The PDK used here is IHP SG13G2 with a modified .lib file: the timing, capacitance and power values were changed, while the .lef, .gds and wire RC files are unchanged. All results below are for the modified .lib, and differ from what the original PDK gives.

$ cat src/rtl/sdram_fb_pkg.sv
// sdram_fb_pkg: shared widths, buffer index type, grant encoding and free-buffer search
package sdram_fb_pkg;
  localparam int ADDR_W_DEF = 24;
  localparam int LEN_W_DEF = 10;
  typedef logic [1:0] buf_t;
  typedef enum logic [1:0] {GNT_NONE, GNT_WR, GNT_RD} gnt_e;
  // returns {found, idx}: lowest index below num that is neither cur nor rd
  function automatic logic [2:0] next_free(buf_t cur, buf_t rd, int num);
    next_free = 3'b000;
    for (int i = 3; i >= 0; i--)
      if (i < num && buf_t'(i) != cur && buf_t'(i) != rd) next_free = {1'b1, buf_t'(i)};
  endfunction
endpackage

$ cat src/rtl/sdram_frame_buf_ctrl_if.sv
// sdram_frame_buf_ctrl_if: burst request/ack/address handshake toward the SDRAM command controller
interface sdram_frame_buf_ctrl_if import sdram_fb_pkg::*; #(parameter int ADDR_W = ADDR_W_DEF);
  logic sdram_wr_req, sdram_wr_ack, sdram_rd_req, sdram_rd_ack;
  logic [ADDR_W-1:0] sdram_wr_addr, sdram_rd_addr;
  modport master (
    output sdram_wr_req, sdram_wr_addr, sdram_rd_req, sdram_rd_addr,
    input sdram_wr_ack, sdram_rd_ack
  );
  modport slave (
    input sdram_wr_req, sdram_wr_addr, sdram_rd_req, sdram_rd_addr,
    output sdram_wr_ack, sdram_rd_ack
  );
endinterface

$ cat src/rtl/sdram_buf_ring.sv
// sdram_buf_ring: writer/reader buffer selection over the frame ring with drop/repeat reporting
module sdram_buf_ring import sdram_fb_pkg::*; #(
  parameter int NUM_BUF = 3
) (
  input  logic clk,
  input  logic rst,
  input  logic wr_load_i,
  input  logic rd_load_i,
  input  logic wr_cmp_i,
  input  logic rd_cmp_i,
  output buf_t wr_buf_o,
  output buf_t rd_buf_o,
  output logic frame_drop_o,
  output logic frame_repeat_o
);
  buf_t wr_buf_q, wr_buf_d, rd_buf_q, rd_buf_d, last_q, last_d;
  logic dv_q, dv_d, drop_q, drop_d, rep_q, rep_d;
  logic [2:0] nf;
  // reader resolves first so the writer avoids the buffer the reader is moving onto
  always_comb begin
    rd_buf_d = rd_buf_q;
    wr_buf_d = wr_buf_q;
    last_d = last_q;
    dv_d = dv_q;
    drop_d = 1'b0;
    rep_d = 1'b0;
    if (rd_load_i) rd_buf_d = dv_q ? last_q : rd_buf_q;
    else if (rd_cmp_i) begin
      rd_buf_d = dv_q && last_q != rd_buf_q ? last_q : rd_buf_q;
      dv_d = dv_q && last_q == rd_buf_q;
      rep_d = !(dv_q && last_q != rd_buf_q);
    end
    nf = next_free(wr_buf_q, rd_buf_d, NUM_BUF);
    if (wr_load_i) begin
      wr_buf_d = '0;
      dv_d = 1'b0;
    end else if (wr_cmp_i) begin
      last_d = wr_buf_q;
      dv_d = 1'b1;
      wr_buf_d = nf[2] ? nf[1:0] : wr_buf_q;
      drop_d = ~nf[2];
    end
  end
  always_ff @(posedge clk) begin
    if (rst) begin
      wr_buf_q <= '0;
      rd_buf_q <= '0;
      last_q <= '0;
      dv_q <= 1'b0;
      drop_q <= 1'b0;
      rep_q <= 1'b0;
    end else begin
      wr_buf_q <= wr_buf_d;
      rd_buf_q <= rd_buf_d;
      last_q <= last_d;
      dv_q <= dv_d;
      drop_q <= drop_d;
      rep_q <= rep_d;
    end
  end
  assign wr_buf_o = wr_buf_q;
  assign rd_buf_o = rd_buf_q;
  assign frame_drop_o = drop_q;
  assign frame_repeat_o = rep_q;
endmodule

$ cat src/rtl/sdram_frame_buf_ctrl.sv
// sdram_frame_buf_ctrl: burst address generation and write/read request arbitration for a frame ring
module sdram_frame_buf_ctrl import sdram_fb_pkg::*; #(
  parameter int ADDR_W = ADDR_W_DEF,
  parameter int LEN_W = LEN_W_DEF,
  parameter int NUM_BUF = 3,
  parameter int BUF_SHIFT = 20,
  parameter int STARVE_MAX = 4
) (
  input  logic clk_ref,
  input  logic rst,
  input  logic init_done,
  input  logic ring_en,
  input  logic wr_load,
  input  logic rd_load,
  input  logic read_valid,
  input  logic [ADDR_W-1:0] wr_min_addr,
  input  logic [ADDR_W-1:0] wr_max_addr,
  input  logic [ADDR_W-1:0] rd_min_addr,
  input  logic [ADDR_W-1:0] rd_max_addr,
  input  logic [LEN_W-1:0] wr_length,
  input  logic [LEN_W-1:0] rd_length,
  input  logic [LEN_W-1:0] wrf_use,
  input  logic [LEN_W-1:0] rdf_use,
  output logic [1:0] wr_buf_idx,
  output logic [1:0] rd_buf_idx,
  output logic frame_drop,
  output logic frame_repeat,
  sdram_frame_buf_ctrl_if.master bus
);
  localparam logic [ADDR_W-1:0] OFF_MASK = ADDR_W'((64'd1 << BUF_SHIFT) - 64'd1);
  localparam int SW = STARVE_MAX > 0 ? $clog2(STARVE_MAX + 1) : 1;
  logic [ADDR_W-1:0] wr_off_q, wr_off_d, rd_off_q, rd_off_d;
  logic wr_ack_q, rd_ack_q, wr_load_q, rd_load_q;
  logic wr_own_q, wr_own_d, rd_own_q, rd_own_d;
  logic wr_req_q, wr_req_d, rd_req_q, rd_req_d;
  logic [SW-1:0] starve_q, starve_d;
  logic wr_edge, rd_edge, wr_done, rd_done, wr_wrap, rd_wrap;
  logic idle, wr_cand, rd_cand;
  gnt_e gnt;
  function automatic logic [ADDR_W-1:0] rgn(logic ring, logic [ADDR_W-1:0] a);
    return ring ? a & OFF_MASK : a;
  endfunction
  // a burst only counts as done while we own it; loads and reset disown bursts in flight
  assign wr_edge = wr_load & ~wr_load_q;
  assign rd_edge = rd_load & ~rd_load_q;
  assign wr_done = wr_own_q & wr_ack_q & ~bus.sdram_wr_ack;
  assign rd_done = rd_own_q & rd_ack_q & ~bus.sdram_rd_ack;
  assign wr_wrap = rgn(ring_en, wr_off_q) >= rgn(ring_en, wr_max_addr) - ADDR_W'(wr_length);
  assign rd_wrap = rgn(ring_en, rd_off_q) >= rgn(ring_en, rd_max_addr) - ADDR_W'(rd_length);
  assign wr_off_d = wr_edge ? rgn(ring_en, wr_min_addr) : !wr_done ? wr_off_q :
                    wr_wrap ? rgn(ring_en, wr_min_addr) : rgn(ring_en, wr_off_q) + ADDR_W'(wr_length);
  assign rd_off_d = rd_edge ? rgn(ring_en, rd_min_addr) : !rd_done ? rd_off_q :
                    rd_wrap ? rgn(ring_en, rd_min_addr) : rgn(ring_en, rd_off_q) + ADDR_W'(rd_length);
  always_comb begin
    idle = ~(wr_req_q | rd_req_q | bus.sdram_wr_ack | bus.sdram_rd_ack | wr_done | rd_done);
    wr_cand = wrf_use >= wr_length;
    rd_cand = read_valid & (rdf_use < rd_length);
    gnt = ~(init_done & idle) ? GNT_NONE :
          wr_cand & ~(rd_cand & starve_q == SW'(STARVE_MAX)) ? GNT_WR :
          rd_cand ? GNT_RD : GNT_NONE;
    starve_d = ~rd_cand | gnt == GNT_RD ? '0 : gnt == GNT_WR ? starve_q + SW'(1) : starve_q;
    wr_req_d = init_done & (gnt == GNT_WR | wr_req_q & ~bus.sdram_wr_ack);
    rd_req_d = init_done & (gnt == GNT_RD | rd_req_q & ~bus.sdram_rd_ack);
    wr_own_d = wr_edge ? 1'b0 : gnt == GNT_WR ? 1'b1 : wr_done ? 1'b0 : wr_own_q;
    rd_own_d = rd_edge ? 1'b0 : gnt == GNT_RD ? 1'b1 : rd_done ? 1'b0 : rd_own_q;
  end
  always_ff @(posedge clk_ref) begin
    if (rst) begin
      wr_off_q <= '0;
      rd_off_q <= '0;
      wr_ack_q <= 1'b0;
      rd_ack_q <= 1'b0;
      wr_load_q <= 1'b0;
      rd_load_q <= 1'b0;
      wr_own_q <= 1'b0;
      rd_own_q <= 1'b0;
      wr_req_q <= 1'b0;
      rd_req_q <= 1'b0;
      starve_q <= '0;
    end else begin
      wr_off_q <= wr_off_d;
      rd_off_q <= rd_off_d;
      wr_ack_q <= bus.sdram_wr_ack;
      rd_ack_q <= bus.sdram_rd_ack;
      wr_load_q <= wr_load;
      rd_load_q <= rd_load;
      wr_own_q <= wr_own_d;
      rd_own_q <= rd_own_d;
      wr_req_q <= wr_req_d;
      rd_req_q <= rd_req_d;
      starve_q <= starve_d;
    end
  end
  sdram_buf_ring #(.NUM_BUF(NUM_BUF)) u_ring (
    .clk(clk_ref),
    .rst(rst),
    .wr_load_i(wr_edge),
    .rd_load_i(rd_edge),
    .wr_cmp_i(ring_en & wr_done & wr_wrap),
    .rd_cmp_i(ring_en & rd_done & rd_wrap),
    .wr_buf_o(wr_buf_idx),
    .rd_buf_o(rd_buf_idx),
    .frame_drop_o(frame_drop),
    .frame_repeat_o(frame_repeat)
  );
  assign bus.sdram_wr_req = wr_req_q & init_done;
  assign bus.sdram_rd_req = rd_req_q & init_done;
  assign bus.sdram_wr_addr = ring_en ? (ADDR_W'(wr_buf_idx) << BUF_SHIFT) | (wr_off_q & OFF_MASK) : wr_off_q;
  assign bus.sdram_rd_addr = ring_en ? (ADDR_W'(rd_buf_idx) << BUF_SHIFT) | (rd_off_q & OFF_MASK) : rd_off_q;
endmodule
$ cat src/flat_wrapper.sv
// flat-port wrapper written by rule: the top's interface ports become plain ports
module sdram_frame_buf_ctrl_flat import sdram_fb_pkg::*;
#(
  parameter int ADDR_W = ADDR_W_DEF,
  parameter int LEN_W = LEN_W_DEF,
  parameter int NUM_BUF = 3,
  parameter int BUF_SHIFT = 20,
  parameter int STARVE_MAX = 4
)
  (clk_ref, rst, init_done, ring_en, wr_load, rd_load, read_valid, wr_min_addr, wr_max_addr, rd_min_addr, rd_max_addr, wr_length, rd_length, wrf_use, rdf_use, wr_buf_idx, rd_buf_idx, frame_drop, frame_repeat, bus_sdram_wr_req, bus_sdram_wr_addr, bus_sdram_rd_req, bus_sdram_rd_addr, bus_sdram_wr_ack, bus_sdram_rd_ack);
  sdram_frame_buf_ctrl_if #(.ADDR_W(ADDR_W)) bus_i ();
  input  logic clk_ref;
  input  logic rst;
  input  logic init_done;
  input  logic ring_en;
  input  logic wr_load;
  input  logic rd_load;
  input  logic read_valid;
  input  logic [ADDR_W-1:0] wr_min_addr;
  input  logic [ADDR_W-1:0] wr_max_addr;
  input  logic [ADDR_W-1:0] rd_min_addr;
  input  logic [ADDR_W-1:0] rd_max_addr;
  input  logic [LEN_W-1:0] wr_length;
  input  logic [LEN_W-1:0] rd_length;
  input  logic [LEN_W-1:0] wrf_use;
  input  logic [LEN_W-1:0] rdf_use;
  output logic [1:0] wr_buf_idx;
  output logic [1:0] rd_buf_idx;
  output logic frame_drop;
  output logic frame_repeat;
  output wire logic [$bits(bus_i.sdram_wr_req)-1:0] bus_sdram_wr_req;
  output wire logic [$bits(bus_i.sdram_wr_addr)-1:0] bus_sdram_wr_addr;
  output wire logic [$bits(bus_i.sdram_rd_req)-1:0] bus_sdram_rd_req;
  output wire logic [$bits(bus_i.sdram_rd_addr)-1:0] bus_sdram_rd_addr;
  input wire logic [$bits(bus_i.sdram_wr_ack)-1:0] bus_sdram_wr_ack;
  input wire logic [$bits(bus_i.sdram_rd_ack)-1:0] bus_sdram_rd_ack;
  assign bus_sdram_wr_req = bus_i.sdram_wr_req;
  assign bus_sdram_wr_addr = bus_i.sdram_wr_addr;
  assign bus_sdram_rd_req = bus_i.sdram_rd_req;
  assign bus_sdram_rd_addr = bus_i.sdram_rd_addr;
  assign bus_i.sdram_wr_ack = bus_sdram_wr_ack;
  assign bus_i.sdram_rd_ack = bus_sdram_rd_ack;
  sdram_frame_buf_ctrl #(.ADDR_W(ADDR_W), .LEN_W(LEN_W), .NUM_BUF(NUM_BUF), .BUF_SHIFT(BUF_SHIFT), .STARVE_MAX(STARVE_MAX)) u_core (.clk_ref(clk_ref), .rst(rst), .init_done(init_done), .ring_en(ring_en), .wr_load(wr_load), .rd_load(rd_load), .read_valid(read_valid), .wr_min_addr(wr_min_addr), .wr_max_addr(wr_max_addr), .rd_min_addr(rd_min_addr), .rd_max_addr(rd_max_addr), .wr_length(wr_length), .rd_length(rd_length), .wrf_use(wrf_use), .rdf_use(rdf_use), .wr_buf_idx(wr_buf_idx), .rd_buf_idx(rd_buf_idx), .frame_drop(frame_drop), .frame_repeat(frame_repeat), .bus(bus_i));
endmodule
$ cat config.mk
export PLATFORM = ihp-sg13g2
export DESIGN_NAME = sdram_frame_buf_ctrl_flat
export DESIGN_NICKNAME = d
export VERILOG_FILES = /design/src/rtl/sdram_fb_pkg.sv /design/src/rtl/sdram_frame_buf_ctrl_if.sv /design/src/rtl/sdram_buf_ring.sv /design/src/rtl/sdram_frame_buf_ctrl.sv /design/src/flat_wrapper.sv
export SDC_FILE = /design/constraint.sdc
export NUM_CORES = 1
export LEC_CHECK = 0
export ABC_AREA = 1
export BUFFER_PORTS_ARGS = -buffer_cell sg13g2_buf_2
export CORE_MARGIN = 24
export CORE_UTILIZATION = 36
export CTS_CLUSTER_SIZE = 5
export DETAILED_ROUTE_END_ITERATION = 16
export GPL_TIMING_DRIVEN = 0
export HOLD_SLACK_MARGIN = 0.06
export LIB_FILES = /design/modified/sg13g2_stdcell_typ_1p20V_25C.lib
export PLACE_DENSITY_LB_ADDON = 0.25
export SETUP_SLACK_MARGIN = 0.5
export SYNTH_ARGS = -nofsm -noshare
export SYNTH_HDL_FRONTEND = slang
export SYNTH_SLANG_ARGS = --single-unit
$ cat constraint.sdc
create_clock -name clk_ref -period 3.35 [get_ports clk_ref]
set_clock_uncertainty 0.15 [all_clocks]
set_input_delay 0.335 -clock clk_ref [delete_from_list [all_inputs] [get_ports clk_ref]]
set_output_delay 0.335 -clock clk_ref [all_outputs]
set_load 0.005 [all_outputs]
$ cat ihp-sg13g2_excerpts/config.mk
# Excerpt of ihp-sg13g2/config.mk
# A value set with ?= is a default, which the design's own settings replace.
export DONT_USE_CELLS += \
sg13g2_lgcp_1 \
sg13g2_sighold \
sg13g2_slgcp_1 \
sg13g2_dfrbp_2
export CORE_MARGIN ?= 17.5
export PLACE_DENSITY ?= 0.65
export MIN_ROUTING_LAYER    ?= Metal2
export MAX_ROUTING_LAYER    ?= Metal5
$ cat ihp-sg13g2_excerpts/tech.lef
# Excerpt of ihp-sg13g2/lef/sg13g2_tech.lef
LAYER Metal2
  TYPE ROUTING ;
  DIRECTION VERTICAL ;
  PITCH 0.48 ;
  WIDTH 0.20 ;
END Metal2
LAYER Metal3
  TYPE ROUTING ;
  DIRECTION HORIZONTAL ;
  PITCH 0.42 ;
  WIDTH 0.20 ;
END Metal3
LAYER Metal4
  TYPE ROUTING ;
  DIRECTION VERTICAL ;
  PITCH 0.48 ;
  WIDTH 0.20 ;
END Metal4
LAYER Metal5
  TYPE ROUTING ;
  DIRECTION HORIZONTAL ;
  PITCH 0.42 ;
  WIDTH 0.20 ;
END Metal5
# Excerpt of ihp-sg13g2/lef/sg13g2_stdcell.lef
SITE CoreSite
  CLASS CORE ;
  SIZE 0.48 BY 3.78 ;
END CoreSite
$ cat ihp-sg13g2_excerpts/setRC.tcl
# Excerpt of ihp-sg13g2/setRC.tcl
# Resistance in kohm and capacitance in pF, per um of wire. Final timing uses extracted values instead.
set_layer_rc -layer Metal2 -resistance 2.53519E-03 -capacitance 1.69121E-04
set_layer_rc -layer Metal3 -resistance 1.54329E-03 -capacitance 1.82832E-04
set_layer_rc -layer Metal4 -resistance 6.31424E-04 -capacitance 1.66454E-04
set_layer_rc -layer Metal5 -resistance 6.84051E-04 -capacitance 8.57431E-05
set_wire_rc -signal -resistance 2.07259E-03 -capacitance 1.73072E-04
set_wire_rc -clock -resistance 2.48603E-03 -capacitance 1.44812E-04
$ cat ihp-sg13g2_excerpts/modified/cells.lib
/* modified .lib: these are not the original PDK's values */
/* An excerpt, not the whole library; the values are the modified ones that the flow read. It holds,
   for a selection of cell families, the type with the most instances after synthesis of run 1. Some
   cells of the worst setup path after layout of run 1 are included. Delay tables are given for some
   arcs of that path, cut to the rows and columns near its slews and loads. Where several tables fit
   an arc's edges, the slowest sets its delay; tables that set no delay on this path are left out.
   Further tables are examples, with their first few index points only. Other cells, attributes and
   tables are omitted. */
/* /design/modified/sg13g2_stdcell_typ_1p20V_25C.lib (modified) */
library (sg13g2_stdcell_typ_1p20V_25C) {
  delay_model : table_lookup;
  capacitive_load_unit (1,pf);
  leakage_power_unit : "1pW";
  time_unit : "1ns";
  voltage_unit : "1V";
  nom_voltage : 1.2;
  power_lut_template (POWER_7x7ds1) {
    variable_1 : input_transition_time;
    variable_2 : total_output_net_capacitance;
  }
  lu_table_template (TIMING_DELAY_7x7ds1) {
    variable_1 : input_net_transition;
    variable_2 : total_output_net_capacitance;
  }
  power_lut_template (passive_POWER_7x1ds1) {
    variable_1 : input_transition_time;
  }
  cell (sg13g2_a21oi_1) {
    area : 9.072;
    cell_leakage_power : 143.096;
    pin (Y) {
      direction : "output";
      function : "!((A1*A2)+B1)";
    }
    pin (A1) {
      direction : "input";
      capacitance : 0.00244128;
    }
    pin (A2) {
      direction : "input";
      capacitance : 0.00247009;
    }
    pin (B1) {
      direction : "input";
      capacitance : 0.00233141;
    }
  }
  cell (sg13g2_a221oi_1) {
    area : 14.5152;
    pin (Y) {
      direction : "output";
      function : "!((A1*A2)+(B1*B2)+C1)";
      timing () {
        related_pin : "B2";
        timing_sense : negative_unate;
        timing_type : combinational;
        when : "(A1 * !A2 * B1 * !C1)";
        cell_rise (TIMING_DELAY_7x7ds1) {
          index_1 ("0.0186, 0.0966");
          index_2 ("0.001, 0.0234");
          values ( \
            "0.0590348, 0.168795", \
            "0.0749469, 0.185675" \
          );
        }
      }
    }
    pin (A1) {
      direction : "input";
      capacitance : 0.00240291;
    }
    pin (A2) {
      direction : "input";
      capacitance : 0.002432;
    }
    pin (B1) {
      direction : "input";
      capacitance : 0.00236887;
    }
    pin (B2) {
      direction : "input";
      capacitance : 0.00244668;
    }
    pin (C1) {
      direction : "input";
      capacitance : 0.00231328;
    }
  }
  cell (sg13g2_and2_1) {
    area : 9.072;
    cell_leakage_power : 122.473;
    pin (X) {
      direction : "output";
      function : "(A*B)";
      timing () {
        related_pin : "A";
        timing_sense : positive_unate;
        timing_type : combinational;
        cell_rise (TIMING_DELAY_7x7ds1) {
          index_1 ("0.0186, 0.0966");
          index_2 ("0.001, 0.0234");
          values ( \
            "0.0576788, 0.117521", \
            "0.0856839, 0.146373" \
          );
        }
      }
    }
    pin (A) {
      direction : "input";
      capacitance : 0.00177979;
    }
    pin (B) {
      direction : "input";
      capacitance : 0.00177528;
    }
  }
  cell (sg13g2_buf_1) {
    area : 7.2576;
    cell_leakage_power : 98.1821;
    pin (X) {
      direction : "output";
      function : "A";
      timing () {
        related_pin : "A";
        timing_sense : positive_unate;
        timing_type : combinational;
        cell_rise (TIMING_DELAY_7x7ds1) {
          index_1 ("0.0186, 0.0966");
          index_2 ("0.0234, 0.039, 0.0648");
          values ( \
            "0.0772611, 0.106457, 0.154649", \
            "0.0999828, 0.129226, 0.177342" \
          );
        }
      }
    }
    pin (A) {
      direction : "input";
      capacitance : 0.00224076;
    }
  }
  cell (sg13g2_buf_2) {
    area : 9.072;
    pin (X) {
      direction : "output";
      function : "A";
      timing () {
        related_pin : "A";
        timing_sense : positive_unate;
        timing_type : combinational;
        cell_fall (TIMING_DELAY_7x7ds1) {
          index_1 ("0.0186, 0.0966");
          index_2 ("0.001, 0.0468, 0.078");
          values ( \
            "0.040902, 0.0821206, 0.105663", \
            "0.0652102, 0.1073, 0.130899" \
          );
        }
      }
    }
    pin (A) {
      direction : "input";
      capacitance : 0.00259307;
    }
  }
  cell (sg13g2_dfrbpq_1) {
    area : 48.9888;
    cell_leakage_power : 418.623;
    pin (Q) {
      direction : "output";
      function : "IQ";
      timing () {
        related_pin : "CLK";
        timing_sense : non_unate;
        timing_type : rising_edge;
        cell_rise (TIMING_DELAY_7x7ds1) {
          index_1 ("0.0186, 0.0966");
          index_2 ("0.001, 0.0234");
          values ( \
            "0.132865, 0.188323", \
            "0.164801, 0.220747" \
          );
        }
      }
    }
    pin (CLK) {
      direction : "input";
      capacitance : 0.00185569;
      internal_power () {
        rise_power (passive_POWER_7x1ds1) {
          index_1 ("0.0186, 0.0966");
          values ( \
            "0.0170121, 0.0164172" \
          );
        }
      }
    }
    pin (D) {
      direction : "input";
      capacitance : 0.000951145;
    }
    pin (RESET_B) {
      direction : "input";
      capacitance : 0.00340806;
    }
    ff (IQ,IQN) {
      clear : "RESET_B'";
      clocked_on : "CLK";
      next_state : "D";
    }
  }
  cell (sg13g2_inv_1) {
    area : 5.4432;
    cell_leakage_power : 66.7834;
    pin (Y) {
      direction : "output";
      function : "!(A)";
      timing () {
        related_pin : "A";
        timing_sense : negative_unate;
        timing_type : combinational;
        cell_rise (TIMING_DELAY_7x7ds1) {
          index_1 ("0.0186, 0.0966, 0.174");
          index_2 ("0.001, 0.0234, 0.039");
          values ( \
            "0.0106936, 0.0441464, 0.0666312", \
            "0.0207134, 0.0662371, 0.0896178", \
            "0.0257188, 0.0837356, 0.109843" \
          );
        }
      }
      internal_power () {
        related_pin : "A";
        rise_power (POWER_7x7ds1) {
          index_1 ("0.0186, 0.0966, 0.174");
          index_2 ("0.001, 0.0234");
          values ( \
            "0.00264196, 0.0033974", \
            "0.00264118, 0.00297688", \
            "0.00296044, 0.00287996" \
          );
        }
      }
    }
    pin (A) {
      direction : "input";
      capacitance : 0.00289612;
    }
  }
  cell (sg13g2_nand2_1) {
    area : 7.2576;
    cell_leakage_power : 75.5584;
    pin (Y) {
      direction : "output";
      function : "!(A*B)";
      timing () {
        related_pin : "A";
        timing_sense : negative_unate;
        timing_type : combinational;
        cell_rise (TIMING_DELAY_7x7ds1) {
          index_1 ("0.0186, 0.0966");
          index_2 ("0.001, 0.0234");
          values ( \
            "0.0140852, 0.0538534", \
            "0.0270975, 0.0802981" \
          );
        }
      }
    }
    pin (A) {
      direction : "input";
      capacitance : 0.00210673;
    }
    pin (B) {
      direction : "input";
      capacitance : 0.00217403;
    }
  }
  cell (sg13g2_nand3_1) {
    area : 9.072;
    pin (Y) {
      direction : "output";
      function : "!(A*B*C)";
      timing () {
        related_pin : "A";
        timing_sense : negative_unate;
        timing_type : combinational;
        cell_fall (TIMING_DELAY_7x7ds1) {
          index_1 ("0.0186, 0.0966, 0.174");
          index_2 ("0.001, 0.0234, 0.039");
          values ( \
            "0.0272364, 0.111751, 0.16945", \
            "0.0430408, 0.13459, 0.192618", \
            "0.0530926, 0.156444, 0.21562" \
          );
        }
      }
    }
    pin (A) {
      direction : "input";
      capacitance : 0.00210223;
    }
    pin (B) {
      direction : "input";
      capacitance : 0.00219693;
    }
    pin (C) {
      direction : "input";
      capacitance : 0.00217479;
    }
  }
  cell (sg13g2_nor2_1) {
    area : 7.2576;
    cell_leakage_power : 76.2896;
    pin (Y) {
      direction : "output";
      function : "!(A+B)";
      internal_power () {
        related_pin : "B";
        rise_power (POWER_7x7ds1) {
          index_1 ("0.0186, 0.0966, 0.174");
          index_2 ("0.001, 0.0234, 0.039");
          values ( \
            "0.0035426, 0.00420521, 0.00420918", \
            "0.0034103, 0.0038035, 0.00385983", \
            "0.00365468, 0.00376842, 0.00379861" \
          );
        }
      }
    }
    pin (A) {
      direction : "input";
      capacitance : 0.00206766;
    }
    pin (B) {
      direction : "input";
      capacitance : 0.00198496;
    }
  }
  cell (sg13g2_nor3_1) {
    area : 9.072;
    pin (Y) {
      direction : "output";
      function : "!(A+B+C)";
      timing () {
        related_pin : "C";
        timing_sense : negative_unate;
        timing_type : combinational;
        cell_rise (TIMING_DELAY_7x7ds1) {
          index_1 ("0.0186, 0.0966");
          index_2 ("0.001, 0.0234");
          values ( \
            "0.0302335, 0.140747", \
            "0.0439604, 0.156926" \
          );
        }
      }
    }
    pin (A) {
      direction : "input";
      capacitance : 0.00204747;
    }
    pin (B) {
      direction : "input";
      capacitance : 0.00205514;
    }
    pin (C) {
      direction : "input";
      capacitance : 0.00197116;
    }
  }
  cell (sg13g2_nor3_2) {
    area : 16.3296;
    pin (Y) {
      direction : "output";
      function : "!(A+B+C)";
      timing () {
        related_pin : "C";
        timing_sense : negative_unate;
        timing_type : combinational;
        cell_rise (TIMING_DELAY_7x7ds1) {
          index_1 ("0.0186, 0.0966, 0.174");
          index_2 ("0.001, 0.0468, 0.078");
          values ( \
            "0.0254638, 0.139439, 0.214917", \
            "0.0382401, 0.155561, 0.231434", \
            "0.0460851, 0.172396, 0.248238" \
          );
        }
      }
    }
    pin (A) {
      direction : "input";
      capacitance : 0.00391659;
    }
    pin (B) {
      direction : "input";
      capacitance : 0.00391122;
    }
    pin (C) {
      direction : "input";
      capacitance : 0.00378886;
    }
  }
  cell (sg13g2_o21ai_1) {
    area : 9.072;
    cell_leakage_power : 100.046;
    pin (Y) {
      direction : "output";
      function : "!((A1+A2)*B1)";
      timing () {
        related_pin : "A1";
        timing_sense : negative_unate;
        timing_type : combinational;
        cell_rise (TIMING_DELAY_7x7ds1) {
          index_1 ("0.0186, 0.0966, 0.174");
          index_2 ("0.001, 0.0234");
          values ( \
            "0.0521364, 0.174429", \
            "0.0743717, 0.199705", \
            "0.0888295, 0.221337" \
          );
        }
      }
    }
    pin (A1) {
      direction : "input";
      capacitance : 0.00316926;
    }
    pin (A2) {
      direction : "input";
      capacitance : 0.00314016;
    }
    pin (B1) {
      direction : "input";
      capacitance : 0.00301705;
    }
  }
  cell (sg13g2_tiehi) {
    area : 7.2576;
    cell_leakage_power : 51.6788;
    pin (L_HI) {
      direction : "output";
      function : "1";
    }
  }
  cell (sg13g2_xnor2_1) {
    area : 14.5152;
    cell_leakage_power : 183.081;
    pin (Y) {
      direction : "output";
      function : "!(A^B)";
      timing () {
        related_pin : "A";
        timing_sense : non_unate;
        timing_type : combinational;
        cell_rise (TIMING_DELAY_7x7ds1) {
          index_1 ("0.0186, 0.0966, 0.174");
          index_2 ("0.001, 0.0234");
          values ( \
            "0.0299179, 0.102528", \
            "0.0450658, 0.120221", \
            "0.054476, 0.135502" \
          );
        }
      }
    }
    pin (A) {
      direction : "input";
      capacitance : 0.00494718;
    }
    pin (B) {
      direction : "input";
      capacitance : 0.00447771;
    }
  }
}
# results with the modified .lib
; Word-level counts from Yosys, hierarchy flattened
; Index checks and enable logic that the tools add are counted.
[totals]
regBits = 68
out_inout_bits = 56
[op_classes]
eq_ne = 10
n_addsub = 5
bitwise_logic = 41
n_mux = 31
order_cmp = 4
reduce_logical = 21
[op_table]
columns = operator, count
row1 = $mux W24, 14
row2 = $add A24 B10 Y24, 2
row3 = $ge A24 B24 Y1, 2
row4 = $sub A24 B10 Y24, 2
row5 = $or A22 B20 Y22, 2
row6 = $and A1 B1 Y1, 20
row7 = $mux W2, 7
row8 = $reduce_bool A2 Y1, 7
row9 = $not A1 Y1, 11
row10 = $ge A10 B10 Y1, 1
row11 = $lt A10 B10 Y1, 1
row12 = $mux W3, 3
row13 = $or A1 B1 Y1, 8
row14 = $mux W1, 7
row15 = $reduce_and A2 Y1, 3
row16 = $reduce_or A2 Y1, 3
row17 = $reduce_or A3 Y1, 2
row18 = $logic_and A1 B1 Y1, 5
row19 = $ne A1 B2 Y1 const A, 2
row20 = $ne A2 B2 Y1 const A, 2
row21 = $add A3 B1 Y3 const B, 1
row22 = $eq A3 B3 Y1 const B, 1
row23 = $eq A2 B1 Y1 const B, 1
row24 = $eq A2 B2 Y1, 1
row25 = other kinds (4), 4

; Longest topological paths before layout
; Gate-level depths: netlist of run 1.
[logic_depth]
depth_word = 12
ltp_mapped = 40
mapped_depth_nobuf = 40

; Modules after synthesis
; From an unflattened synthesis of run 1, not the netlist that was laid out.
[hier_totals]
hier_cells = 1181
area_unflattened_um2 = 13324.3
[by_module_without_submodules]
columns = mod, seq_area_each_um2, cells_per_inst, n_inst, area_each_um2
row1 = sdram_frame_buf_ctrl, 2890.3, 1119, 1, 12460.7
row2 = sdram_buf_ring, 391.9, 62, 1, 863.7

; Least setup slack after synthesis of run 1
; OpenSTA, ideal clock, no wires.
[synth_timing]
path_type = in2reg
startpoint = input wr_length[1]
endpoint = register u_core.wr_off_q[14]
n_path_buf = 5
arrival_time_ps = 1387
setup_ps = 98
path_slack_ps = 1714
path_stages = 30
path_cell_list = buf_8 -> nand2_2 -> a21oi_2 -> nor2b_2 -> nor3_2 -> nor3_2 -> nor3_2 -> nor3_2 -> nor3_2 -> nor3_2 -> nor2_2 -> nor2_2 -> nor2_2 -> nand2_2 -> nor3_2 -> nand3_1 -> buf_4 -> nor3_2 -> nor2b_2 -> nor2b_2 -> xnor2_1 -> a22oi_1 -> nor2b_2 -> nor2_2 -> nor2_2 -> buf_8 -> buf_16 -> buf_16 -> a21oi_2 -> a21oi_2
[synth_between]
elab_chain_len = 5
word_cells_on_any_way = 6
classes_between = add/sub (2) / order compare (1) / mux (3)
[synth_rtl]
columns = element, line
row1 = "start, declared", flat_wrapper.sv:23  ; input logic [LEN_W-1:0] wr_length;
row2 = $sub A24 B10 Y24, sdram_frame_buf_ctrl.sv:48  ; assign wr_wrap = rgn(ring_en, wr_off_q) >= rgn(ring_en, wr_max_addr) - ADDR_W'(wr_length);
row3 = $ge A24 B24 Y1, sdram_frame_buf_ctrl.sv:48
row4 = $mux W24 (*), sdram_frame_buf_ctrl.sv:51  ; wr_wrap ? rgn(ring_en, wr_min_addr) : rgn(ring_en, wr_off_q) + ADDR_W'(wr_length);
row5 = $mux W24 (*) (2 in series), sdram_frame_buf_ctrl.sv:50  ; assign wr_off_d = wr_edge ? rgn(ring_en, wr_min_addr) : !wr_done ? wr_off_q :
row6 = "end signal, assigned", sdram_frame_buf_ctrl.sv:81  ; wr_off_q <= wr_off_d;
row7 = "end, declared", sdram_frame_buf_ctrl.sv:32  ; logic [ADDR_W-1:0] wr_off_q, wr_off_d, rd_off_q, rd_off_d;
; Every way passes the cells marked *; elsewhere a longest branch is shown, timed or not. The select of a mux whose other input is x is not followed.
; A chain may end at the register's enable or synchronous reset.

; Final worst setup path of run 1
[layout_timing]
startpoint = input rd_length[0]
endpoint = register u_core.rd_off_q[22]
[layout_between]
elab_chain_len = 5
word_cells_on_any_way = 6
classes_between = add/sub (2) / order compare (1) / mux (3)
[layout_rtl]
columns = element, line
row1 = "start, declared", flat_wrapper.sv:24  ; input logic [LEN_W-1:0] rd_length;
row2 = $sub A24 B10 Y24, sdram_frame_buf_ctrl.sv:49  ; assign rd_wrap = rgn(ring_en, rd_off_q) >= rgn(ring_en, rd_max_addr) - ADDR_W'(rd_length);
row3 = $ge A24 B24 Y1, sdram_frame_buf_ctrl.sv:49
row4 = $mux W24 (*), sdram_frame_buf_ctrl.sv:53  ; rd_wrap ? rgn(ring_en, rd_min_addr) : rgn(ring_en, rd_off_q) + ADDR_W'(rd_length);
row5 = $mux W24 (*) (2 in series), sdram_frame_buf_ctrl.sv:52  ; assign rd_off_d = rd_edge ? rgn(ring_en, rd_min_addr) : !rd_done ? rd_off_q :
row6 = "end signal, assigned", sdram_frame_buf_ctrl.sv:82  ; rd_off_q <= rd_off_d;
row7 = "end, declared", sdram_frame_buf_ctrl.sv:32
; Marks and branches as above.

; Cells and area after synthesis of run 1, for the excerpt's cell types
[synth_cells_by_type]
columns = cell_type, count, total_area_um2
row1 = nor2_1, 261, 1894.2
row2 = inv_1, 161, 876.4
row3 = nand2_1, 91, 660.4
row4 = a21oi_1, 74, 671.3
row5 = nor3_1, 74, 671.3
row6 = dfrbpq_1, 67, 3282.2
row7 = buf_1, 63, 457.2
row8 = xnor2_1, 43, 624.2
row9 = o21ai_1, 43, 390.1
row10 = nor3_2, 18, 293.9
row11 = a221oi_1, 18, 261.3
row12 = nand3_1, 12, 108.9
row13 = and2_1, 4, 36.3
row14 = buf_2, 4, 36.3
row15 = tiehi, 1, 7.3
row16 = types not in the excerpt (19), 226, 2621.1
row17 = total, 1160, 12892.4

; Cell delays on the worst setup path of the routed design of run 1
; Loads are pin plus wire capacitance. Wire resistance can move a delay away from a plain table lookup.
[layout_path_start]
path_type = in2reg
port_arrival_ns = 0.3350
[layout_path_arcs]
columns = cell_type, pins, edges, input_wire_delay_ns, input_slew_ns, fanout, load_cap_pF, arc_delay_ns, t_out_ns
row1 = buf_2, A -> X, fall -> fall, 0.0001, 0.0001, 4, 0.0116, 0.0446, 0.3796
row2 = nand2_1, B -> Y, fall -> rise, 0.0001, 0.0197, 3, 0.0173, 0.0454, 0.4252
row3 = a21oi_2, A1 -> Y, rise -> fall, 0.0002, 0.0500, 2, 0.0122, 0.0398, 0.4652
row4 = nor2b_2, A -> Y, fall -> rise, 0.0002, 0.0316, 3, 0.0104, 0.0343, 0.4998
row5 = nor3_2, C -> Y, rise -> fall, 0.0001, 0.0331, 3, 0.0132, 0.0226, 0.5225
row6 = nor3_2, C -> Y, fall -> rise, 0.0002, 0.0222, 2, 0.0110, 0.0510, 0.5737
row7 = nor2_1, B -> Y, rise -> fall, 0.0002, 0.0561, 2, 0.0076, 0.0280, 0.6019
row8 = nor2b_1, A -> Y, fall -> rise, 0.0000, 0.0201, 1, 0.0035, 0.0279, 0.6299
row9 = nor2b_1, A -> Y, rise -> fall, 0.0000, 0.0259, 2, 0.0068, 0.0208, 0.6507
row10 = nor3_1, C -> Y, fall -> rise, 0.0001, 0.0185, 1, 0.0054, 0.0517, 0.7025
row11 = nor2b_2, A -> Y, rise -> fall, 0.0000, 0.0564, 2, 0.0068, 0.0210, 0.7235
row12 = nor3_2, C -> Y, fall -> rise, 0.0000, 0.0154, 4, 0.0192, 0.0700, 0.7936
row13 = [... 11 more ...], -, -, -, -, -, -, -, -
row14 = nor2b_1, A -> Y, rise -> fall, 0.0000, 0.0252, 1, 0.0042, 0.0173, 1.2076
row15 = nor2b_1, A -> Y, fall -> rise, 0.0000, 0.0148, 1, 0.0037, 0.0276, 1.2352
row16 = nor2b_1, A -> Y, rise -> fall, 0.0000, 0.0265, 1, 0.0037, 0.0168, 1.2520
row17 = nor2b_1, A -> Y, fall -> rise, 0.0000, 0.0140, 1, 0.0050, 0.0316, 1.2837
row18 = nor2b_2, A -> Y, rise -> fall, 0.0000, 0.0319, 2, 0.0100, 0.0193, 1.3031
row19 = nand2_1, A -> Y, fall -> rise, 0.0001, 0.0179, 1, 0.0048, 0.0206, 1.3238
row20 = buf_4, A -> X, rise -> rise, 0.0000, 0.0212, 3, 0.0175, 0.0574, 1.3812
row21 = buf_1, A -> X, rise -> rise, 0.0002, 0.0227, 8, 0.0458, 0.1194, 1.5008
row22 = buf_2, A -> X, rise -> rise, 0.0019, 0.1285, 3, 0.0193, 0.0884, 1.5911
row23 = buf_1, A -> X, rise -> rise, 0.0002, 0.0351, 8, 0.0390, 0.1110, 1.7023
row24 = nand3_1, A -> Y, rise -> fall, 0.0004, 0.1099, 1, 0.0043, 0.0586, 1.7613
row25 = a221oi_1, B2 -> Y, fall -> rise, 0.0000, 0.0453, 1, 0.0054, 0.0860, 1.8473
[layout_path_end]
arrival_time_ns = 1.8474
t_required_ns = 3.2709
path_slack_ns = 1.4235

# results with the modified .lib
==> impl_metrics.toml, run 1 <==
[power_and_ir_drop]
power.density_cell_area_mw_per_mm2 = 234
netSwitchingFraction_pct = 16.5
power.sequential.fraction_pct = 47.5
power_uw = 3790
power.ir.vdd_worst_mv = 3.39
cellLeakagePower_uw = 1.11
clock_power_share_pct = 33.6
total_switching_power_uw = 625
p_int_uw = 3160
combinationalPowerShare_pct = 18.9

[sta]
report.final.slew_viol_count = 0
setup_tns_ns = 0
achievable-frequency_ghz = 0.519
timing.max_slew.rel_slack_pct = 93.7
final_setup_violation_count = 0
final.period_utilization_pct = 57.5
whs_ns = 0.0667
final-hold-violation-count = 0
rsz0062_at_grt = "false"
pins_over_their_fanout_limit = 1
finalWorstPathRequiredPeriod_ns = 1.93
worst-slew-pin-transition_ns = 0.157

[synth]
synth_area_per_cell_sq_um = 11.1
post-synth-top-area-fraction_pct = 25.5
synth_seq_cells = 67
synth_area_sq_mm = 0.0129
ys_warn_count = 1
netlist_top_cells_area = "dfrbpq_1 25%, nor2_1 15%, inv_1 6.8%"
synth_top_flop_cell = "dfrbpq_1"
synthesized_instance_count = 1160
synth_sequential_area_ratio_pct = 25.5
synth.top_cells.by_count = "261 x nor2_1, 161 x inv_1, 93 x nor2b_1"
yosys.cell_count.top_type = "nor2_1"
yosysUniqueCellTypes = 34
post-synth-top-area-cell = "dfrbpq_1"

[final_layout]
antenna_cells = 0
num-nets-final = 1611
drive_gt1_share_pct = 21.2
final_util_pct = 46.2
area.growth.synth_to_final_pct = 25.4
instances_no_fill = 1477

[clock_tree]
numCtsBuffers = 17
h-tree-depth = 4
clkSlewWorstSetupHoldPaths_ns = 0.02
clock-root-buffer = "buf_8"
number_of_buffers_inserted_by_post_cts_setup_repair = 0
clkLatencyLatePin_ns = 0.19
ctsHoldBuffers = 0
cts_resized = 0
max-clock-path-buffers = 2
tritoncts = "done"
cts.sink_count = 67

[worst_setup_path]
cp_slowest_cell = "buf_1"
required_ns = 3.27
crit_path_end_kind = "register"
worst-endpoint-arrival_ns = 1.85
critPathMaxFanout = 8
critical-path-max-stage-delay_ns = 0.12
worstSetupStartpointType = "input pin"
criticalPathCategory = "in2reg"
r2r-start = "u_core.rd_off_q[0]"
cell_repeated_most_along_the_worst_path = "nor2b_1"
critical_path.startpoint = "rd_length[0]"

[worst_hold_path]
start_point_of_the_worst_hold_path = "u_core.u_ring.dv_q"
min-delay-path-class = "reg2reg"

[placed_design]
post_place_cells = 1447
io_buffer_count = 195
post_dp_hpwl_microns = 30000
gp_congestion = 0.539

[drt]
route.layer.metal2.wl_microns = 17400
routed-via-count = 7671
detail-route-antenna-nets = 0
wl_per_cell_microns = 23.5
iter_0_drt_violations = 286
residual_drc_count = 0
metal4RoutedLength_microns = 609
dr.pass1.iters = 4
highest-signal-layer = "Metal5"
drt_wl_total_microns = 34700
metal3RoutedLength_microns = 16600
avgViaCountPerCell = 5.19

[outcome]
violated_checks = "fanout limit"
status = "complete, but fails checks"

[grt]
grt_usage_pct = 8.14
grt_antenna_before_repair = 0
via_count_of_the_first_global_routing_pass = 7987
globalRoute.totalOverflow = 0
grt_start_max_net_pins = 17
grt_pass1_wl_microns = 51800

[die]
floorplan.io_pins = 201
design.die.area_sq_mm = 0.0563
floorplan.die.height_microns = 237
area_of_the_core_sq_mm = 0.0350
num_rows = 49
initial_utilization_pct = 36.8
tap-cell-count = 0
die_width_microns = 237

[run]
count_of_max_cap_constraint_violations = 0
critical path: cells and delay by family:
kind | cells | cell delay, ns
and+or+nand+nor | 23 | 0.76
buffers and inverters | 8 | 0.51
AOI/OAI and AO/OA | 4 | 0.24
power by group through the flow:
stage | sequential [uW] | clock (uW) | combinational (uW)
floorplan | 1800 | 0 | 486
global placement | 1810 | 0 | 688
detailed placement | 1810 | 0 | 716
CTS | 1800 | 1280 | 720
global route | 1810 | 1320 | 797
finish | 1800 | 1270 | 716
sequential cells by signal, summed over array words and instances, names as in the netlist:
signal / count
u_core.rd_off_q: 24
u_core.rd_load_q: 1
u_core.u_ring.frame_repeat_o: 1
u_core.rd_own_q: 1
u_core.rd_ack_q: 1
u_core.u_ring.last_q: 2
u_core.u_ring.dv_q: 1
u_core.wr_ack_q: 1
u_core.wr_req_q: 1
u_core.u_ring.rd_buf_o: 2
u_core.wr_own_q: 1
u_core.starve_q: 3
u_core.rd_req_q: 1
u_core.u_ring.wr_buf_o: 2
u_core.wr_load_q: 1
u_core.wr_off_q: 24
final timing paths:
| kind | end | slack, ns | cells after the start |
|---|---|---|---|
| setup / recovery | u_core.rd_off_q[22] | 1.42 | 35 |
| hold / removal | u_core.u_ring.dv_q | 0.07 | 2 |
| setup reg to reg | u_core.rd_off_q[16] | 1.62 | 37 |
| hold reg to reg | u_core.u_ring.dv_q | 0.07 | 2 |
metrics by stage:
step,cell area [sq um],worst slack (ns)
6_report,16200,1.42
4_1_cts,16200,1.45
3_3_place_gp,15100,1.49
5_1_grt,16200,1.25
2_1_floorplan,13400,1.71
3_5_place_dp,15300,1.25
routing by layer:
metal,global-route usage (%),vias up
Metal4,0.141,2
Metal2,18.5,3309
Metal5,0,-
Metal1,-,4267
Metal3,14.4,93
layout make-up:
type | instances | area [sq um]
sequential | 67 | 3280
tie | 68 | 494
fill | 2317 | 18900
multi-input combinational | 851 | 7970
buffer | 76 | 731
clock buffer | 30 | 844
timing repair buffer | 221 | 1960
inverter | 164 | 898
logic make-up (layout without fill, tap and decap cells):
group / Yosys count / in the layout / share of synthesized area [%]
compound gates: 189 / 189 / 15.7
xor+xnor: 59 / 59 / 6.64
buf+inv: 240 / 491 / 12.6
flops: 67 / 67 / 25.5
other cells: 2 / 68 / 0.113
simple gates: 603 / 603 / 39.4
cells in the final DEF, fill, tap and decap left out, types with 3 or more instances in the layout:
cell type and instances:
a21oi_1 74, a21oi_2 32, a221oi_1 18, a22oi_1 20, and2_1 4, buf_1 102
buf_16 18, buf_2 199, buf_8 6, dfrbpq_1 67, inv_1 161, inv_2 3
nand2_1 91, nand2_2 7, nand2b_1 5, nand3_1 12, nand3b_1 3, nor2_1 261
nor2_2 18, nor2b_1 93, nor2b_2 9, nor3_1 74, nor3_2 18, nor4_1 4
o21ai_1 43, tiehi 67, xnor2_1 43, xor2_1 16
Note: power is estimated with default switching activity, not from simulation.
==> run 2, diff against run 1 <==
--- a/config.mk
+++ b/config.mk
@@ -5,7 +5,7 @@
 export SDC_FILE = /design/constraint.sdc
 export NUM_CORES = 1
 export LEC_CHECK = 0
-export ABC_AREA = 1
+export ABC_AREA = 0
 export BUFFER_PORTS_ARGS = -buffer_cell sg13g2_buf_2
 export CORE_MARGIN = 24
 export CORE_UTILIZATION = 36
==> constraint.sdc (replaced) <==
create_clock -name clk_ref -period 1.55 [get_ports clk_ref]
set_clock_uncertainty 0.15 [all_clocks]
set_input_delay 0.155 -clock clk_ref [delete_from_list [all_inputs] [get_ports clk_ref]]
set_output_delay 0.155 -clock clk_ref [all_outputs]
set_load 0.005 [all_outputs]
# results with the modified .lib
==> run 2 against run 1 <==
The run ends with fanout limit, setup timing unresolved. Worst hold slack better by 0.0075 ns. First-iteration DRC count rose to 3.0 times the previous value. Clock-buffer cell count unchanged. Non-clock buffer count is 265 higher. Highest routed layer unchanged.
==> impl_metrics.toml, run 2 <==
[die]
num_rows = 55
die_width_microns = 260
tap-cell-count = 0
floorplan.die.height_microns = 260
floorplan.io_pins = 201
design.die.area_sq_mm = 0.0676
initial_utilization_pct = 36.8
area_of_the_core_sq_mm = 0.0440

[worst_setup_path]
crit_path_end_kind = "register"
r2r-start = "u_core.rd_off_q[1]"
worst_r2r_endpoint = "u_core.rd_off_q[23]"
required_ns = 1.49
ff2ff_path_depth = 21
critPathMaxFanout = 5
critical_path.startpoint = "rd_max_addr[0]"
worstSetupEndpoint = "u_core.rd_off_q[23]"
critical-path-max-stage-delay_ns = 0.17
cell_repeated_most_along_the_worst_path = "buf_1"
worst_reg2reg_setup_slack_ns = -0.32
worstSetupStartpointType = "input pin"
worst-endpoint-arrival_ns = 1.91
criticalPathCategory = "in2reg"
cp_slowest_cell = "or4_1"

[grt]
grt_antenna_before_repair = 0
grt_usage_pct = 10.0
grt_start_max_net_pins = 17
globalRoute.totalOverflow = 0
grt_pass1_wl_microns = 78900
via_count_of_the_first_global_routing_pass = 11200

[sta]
whs_ns = 0.0742
finalWorstPathRequiredPeriod_ns = 1.97
timing.max_slew.rel_slack_pct = 89.2
pins_over_their_fanout_limit = 1
worst-slew-pin-transition_ns = 0.270
final-hold-violation-count = 0
final_setup_violation_count = 56
achievable-frequency_ghz = 0.509
final.period_utilization_pct = 127
rsz0062_at_grt = "true"
report.final.slew_viol_count = 0
postLayoutSetupSlackWorst_ns = -0.416

[final_layout]
final_util_pct = 52.4
sequential_cell_area_sq_mm = 0.00329
final_cell_mix = "231 x buf_1, 197 x buf_2, 125 x o21ai_1"
antenna_cells = 0
n_fill_cell = 2708
postLayoutCellArea_sq_mm = 0.0231
drive_gt1_share_pct = 17.6
leading_cell_type_in_the_layout_fill_and_taps_excluded = "buf_1"
multi_input_comb_area_sq_mm = 0.0112
num-nets-final = 2024
area.growth.synth_to_final_pct = 42.6
layout_top_registers = "u_core.rd_off_q (24), u_core.wr_off_q (24), u_core.starve_q (3)"

[power_and_ir_drop]
power.density_cell_area_mw_per_mm2 = 396
power.ir.vdd_worst_mv = 6.13
power_uw = 9140
cellLeakagePower_uw = 1.30

[drt]
metal3RoutedLength_microns = 22800
iter_0_drt_violations = 872
drt_wl_total_microns = 52900
detail-route-antenna-nets = 0
residual_drc_count = 0
dr.pass1.iters = 5
routed-via-count = 11500
avgViaCountPerCell = 6.09
metal4RoutedLength_microns = 3030
route.layer.metal2.wl_microns = 26900
wl_per_cell_microns = 28.0

[synth]
yosysUniqueCellTypes = 36
post-synth-top-area-fraction_pct = 20.3
yosys.cell_count.top_type = "buf_1"
post-synth-top-area-cell = "dfrbpq_1"
synth_top_flop_cell = "dfrbpq_1"
synth.top_cells.by_count = "132 x buf_1, 131 x nor2_1, 125 x o21ai_1"
synth_sequential_area_ratio_pct = 20.3
synthesized_instance_count = 1394
synth_area_sq_mm = 0.0162
synth_area_per_cell_sq_um = 11.6
netlist_top_cells_area = "dfrbpq_1 20%, o21ai_1 7.0%, mux2_1 6.1%"
synth_seq_cells = 67
ys_warn_count = 1

[placed_design]
post_dp_hpwl_microns = 41200
gp_congestion = 0.558
place_area_sq_mm = 0.0188
io_buffer_count = 176
dp_slack_ns = -0.911

[clock_tree]
clock-root-buffer = "buf_8"
cts.sink_count = 67
tritoncts = "done"
clkLatencyLatePin_ns = 0.20
numCtsBuffers = 17
h-tree-depth = 4
max-clock-path-buffers = 2
clkSlewWorstSetupHoldPaths_ns = 0.02

[worst_hold_path]
hold-path-cell-count = 2
min-delay-path-class = "reg2reg"

[outcome]
status = "complete, but fails checks"
violated_checks = "fanout limit, setup timing"

[run]
count_of_max_cap_constraint_violations = 0
==> run 2: layer usage <==
metal / global-route usage [%] / vias to the layer above / share of wire [%]
Metal1: - / 5793 / -
Metal2: 24.7 / 5242 / 51
Metal3: 15.7 / 456 / 43
Metal4: 0.601 / 15 / 5.7
Metal5: 0 / - / 0.22
==> run 2: metrics by stage <==
stage          TNS [ns]  cells
3_5_place_dp     -40.85   1686
2_1_floorplan     -4.97   1460
6_report         -16.71   1890
3_3_place_gp     -23.89   1636
4_1_cts          -12.98   1864
5_1_grt          -21.02   1890
==> run 2: final cells by class <==
type | instances | share of cell area (%)
clock buffer | 30 | 3.66
buffer | 162 | 7.74
sequential | 67 | 14.2
inverter | 94 | 2.23
multi-input combinational | 1069 | 48.5
timing repair buffer | 400 | 21.5
tie | 68 | 2.14
==> run 2: critical path, delay by kind of cell <==
kind | cells | cell delay, ns
buffers and inverters | 15 | 0.71
AO/OA/AOI/OAI | 7 | 0.48
AND/OR/NAND/NOR | 6 | 0.47
multiplexers | 1 | 0.10
==> run 2: cell families (layout without fill, tap and decap cells) <==
kind of cell | count (synthesis) | in the layout | synth area share [%]
flip-flops | 67 | 67 | 20.3
AND/OR/NAND/NOR | 619 | 619 | 35.1
AO/OA/AOI/OAI | 341 | 341 | 21.9
other | 2 | 68 | 0.0897
XOR/XNOR | 55 | 55 | 4.94
buffers and inverters | 256 | 686 | 11.6
multiplexers | 54 | 54 | 6.06
==> run 2: timing repair <==
action                                  CTS  global route
pin swaps                                75            64
endpoints found under the setup margin   71            67
hold buffers                             71             7
hold endpoints to repair                 63            11
setup buffers                            77            19
resized for setup                       125            41
==> run 2: power breakdown <==
part / switching [uW] / total [uW] / internal, uW
combinational: 965 / 2520 / 1560
clock: 629 / 2760 / 2130
sequential: 56.4 / 3860 / 3810
==> run 2: how the worst min path moves through the flow <==
| stage | startpoint | endpoint | slack [ns] |
|---|---|---|---|
| 2_1_floorplan | u_core.starve_q[2] | u_core.starve_q[2] | 0.05 |
| 3_3_place_gp | u_core.starve_q[2] | u_core.starve_q[2] | 0.06 |
| 3_5_place_dp | u_core.rd_off_q[23] | u_core.rd_off_q[23] | 0.07 |
| 4_1_cts | rd_min_addr[18] | u_core.rd_off_q[18] | 0.02 |
| 5_1_grt | rd_length[9] | u_core.rd_off_q[9] | 0.07 |
| 6_report | u_core.starve_q[2] | u_core.starve_q[2] | 0.07 |
==> run 3, diff against run 2 <==
--- a/config.mk
+++ b/config.mk
@@ -5,9 +5,9 @@
 export SDC_FILE = /design/constraint.sdc
 export NUM_CORES = 1
 export LEC_CHECK = 0
-export ABC_AREA = 0
-export BUFFER_PORTS_ARGS = -buffer_cell sg13g2_buf_2
-export CORE_MARGIN = 24
+export ABC_AREA = 1
+export BUFFER_PORTS_ARGS = -buffer_cell sg13g2_buf_1
+export CORE_MARGIN = 30
 export CORE_UTILIZATION = 36
 export CTS_CLUSTER_SIZE = 5
 export DETAILED_ROUTE_END_ITERATION = 16
# results with the modified .lib
==> run 3 against run 2 <==
The flow still finishes with violations (fanout limit, setup timing). Via count fell by 22%. Setup slack improved by 0.34 ns. Final cell count fell by 8.0%. Global-route usage shrank 1.4 points. Wire length shrank 23%. First-iteration DRC count is 43% lower. Sequential share of layout area is 1.9 points higher. Clock-buffer cell count stayed put. Fmax up 21%. Sequential power up 1%. Cell area fell by 12%. Combinational power is 6% lower.
==> impl_metrics.toml, run 3 (synthesis results as in run 1) <==
[outcome]
status = "complete, but fails checks"
violated_checks = "fanout limit, setup timing"

[drt]
residual_drc_count = 0
metal3RoutedLength_microns = 17300
route.layer.metal2.wl_microns = 21400
avgViaCountPerCell = 5.14
drt_wl_total_microns = 40600
routed-via-count = 8929
iter_0_drt_violations = 493
wl_per_cell_microns = 23.4
detail-route-antenna-nets = 0
dr.pass1.iters = 4
metal4RoutedLength_microns = 1870

[die]
area_of_the_core_sq_mm = 0.0357
initial_utilization_pct = 36.2
tap-cell-count = 0
floorplan.die.height_microns = 249
design.die.area_sq_mm = 0.0621
floorplan.io_pins = 201
num_rows = 50
die_width_microns = 249

[worst_setup_path]
worstSetupStartpointType = "register"
critical-path-max-stage-delay_ns = 0.15
worst-endpoint-arrival_ns = 1.57
crit_path_end_kind = "register"
critical_path_buf_inv_count = 14
cell_repeated_most_along_the_worst_path = "buf_1"
cpLargestDelayFamily = "buffers and inverters"
criticalPathCategory = "reg2reg"
critPathMaxFanout = 3
required_ns = 1.49
cp_slowest_cell = "dfrbpq_2"

[grt]
globalRoute.totalOverflow = 0
grt_antenna_before_repair = 0
via_count_of_the_first_global_routing_pass = 9194
grt_pass1_wl_microns = 61300
grt_usage_pct = 8.57
grt_start_max_net_pins = 17

[final_layout]
n_fill_cell = 2084
instances_no_fill = 1738
num-nets-final = 1872
final_cell_mix = "402 x buf_1, 211 x nor2_1, 144 x inv_1"
postLayoutCellArea_sq_mm = 0.0203
leading_cell_type_in_the_layout_fill_and_taps_excluded = "buf_1"
antenna_cells = 0
area.growth.synth_to_final_pct = 57.6
drive_gt1_share_pct = 20.4
layout_top_registers = "u_core.rd_off_q (24), u_core.wr_off_q (24), u_core.starve_q (3)"

[sta]
pins_over_their_fanout_limit = 1
whs_ns = 0.0510
timing.max_slew.rel_slack_pct = 93.1
worst-slew-pin-transition_ns = 0.174
report.final.slew_viol_count = 0
final_setup_violation_count = 10
final-hold-violation-count = 0
rsz0062_at_grt = "true"
final.period_utilization_pct = 105
finalWorstPathRequiredPeriod_ns = 1.63
achievable-frequency_ghz = 0.613
postLayoutSetupSlackWorst_ns = -0.0809

[placed_design]
place_area_sq_mm = 0.0153
dp_slack_ns = -0.389
io_buffer_count = 195
post_place_cells = 1447
gp_congestion = 0.540
post_dp_hpwl_microns = 30700

[power_and_ir_drop]
total_switching_power_uw = 1540
combinationalPowerShare_pct = 26.3
clock_power_share_pct = 30.4
cellLeakagePower_uw = 0.984
power_uw = 9010
power.density_cell_area_mw_per_mm2 = 443
power.sequential.fraction_pct = 43.2
power.ir.vdd_worst_mv = 6.14
p_int_uw = 7470
netSwitchingFraction_pct = 17.1

[clock_tree]
clkLatencyLatePin_ns = 0.19
clock-root-buffer = "buf_8"
h-tree-depth = 4
numCtsBuffers = 17
clkSlewWorstSetupHoldPaths_ns = 0.02
max-clock-path-buffers = 2
tritoncts = "done"
ctsHoldBuffers = 89
cts.sink_count = 67

[run]
count_of_max_cap_constraint_violations = 0

[worst_hold_path]
min-delay-path-class = "in2reg"
[run 3: repair_timing]
action,in CTS,in global routing
setup buffers,153,19
pin swaps,63,39
endpoints found under the hold margin,65,1
endpoints found under the setup margin,58,67
resized for setup,142,111
[run 3: final cells by class]
class,instances,area (sq um),area share [%]
repair buffers,482,5090,25.0
plain buffers,76,951,4.68
inverters,164,962,4.73
multi-input cells,851,8700,42.8
tie cells,68,494,2.43
clock buffers,30,844,4.15
flip-flops and latches,67,3290,16.2
[run 3: per-layer routing]
metal / share of wire (%) / track usage [%]
Metal2: 53 / 21.0
Metal3: 43 / 13.5
Metal5: 0.030 / 0
Metal4: 4.6 / 0.523
[run 3: path summary, 6_finish.rpt]
| path | start | to | slack [ns] | depth (start not counted) |
|---|---|---|---|---|
| hold reg to reg | u_core.wr_own_q | u_core.wr_own_q | 0.07 | 2 |
| hold / removal | wr_length[3] | u_core.wr_off_q[4] | 0.05 | 5 |
| setup reg to reg | u_core.rd_off_q[0] | u_core.rd_off_q[11] | -0.08 | 32 |
| setup / recovery | u_core.rd_off_q[0] | u_core.rd_off_q[11] | -0.08 | 32 |
[run 3: through the flow]
| step | utilization (%) | setup TNS [ns] |
|---|---|---|
| 3_5_place_dp | 42.9 | -14.07 |
| 5_1_grt | 57.0 | -3.14 |
| 3_3_place_gp | 42.4 | -3.95 |
| 6_report | 57.0 | -0.456 |
| 4_1_cts | 55.3 | 0 |
| 2_1_floorplan | - | 0 |
[run 3: tightest hold or removal path, stage by stage]
cell and delay, ns:
buf_2 0.05, a21oi_1 0.04, xnor2_1 0.04, a221oi_1 0.06, nor2_1 0.02
[run 3: power groups by stage]
| stage | clock, uW | combinational [uW] | sequential, uW |
|---|---|---|---|
| after floorplan | 0 | 1130 | 3880 |
| after global placement | 0 | 1500 | 3910 |
| after detailed placement | 0 | 1560 | 3910 |
| after CTS | 2780 | 2220 | 3900 |
| after global routing | 2860 | 2570 | 3910 |
| final | 2740 | 2370 | 3900 |
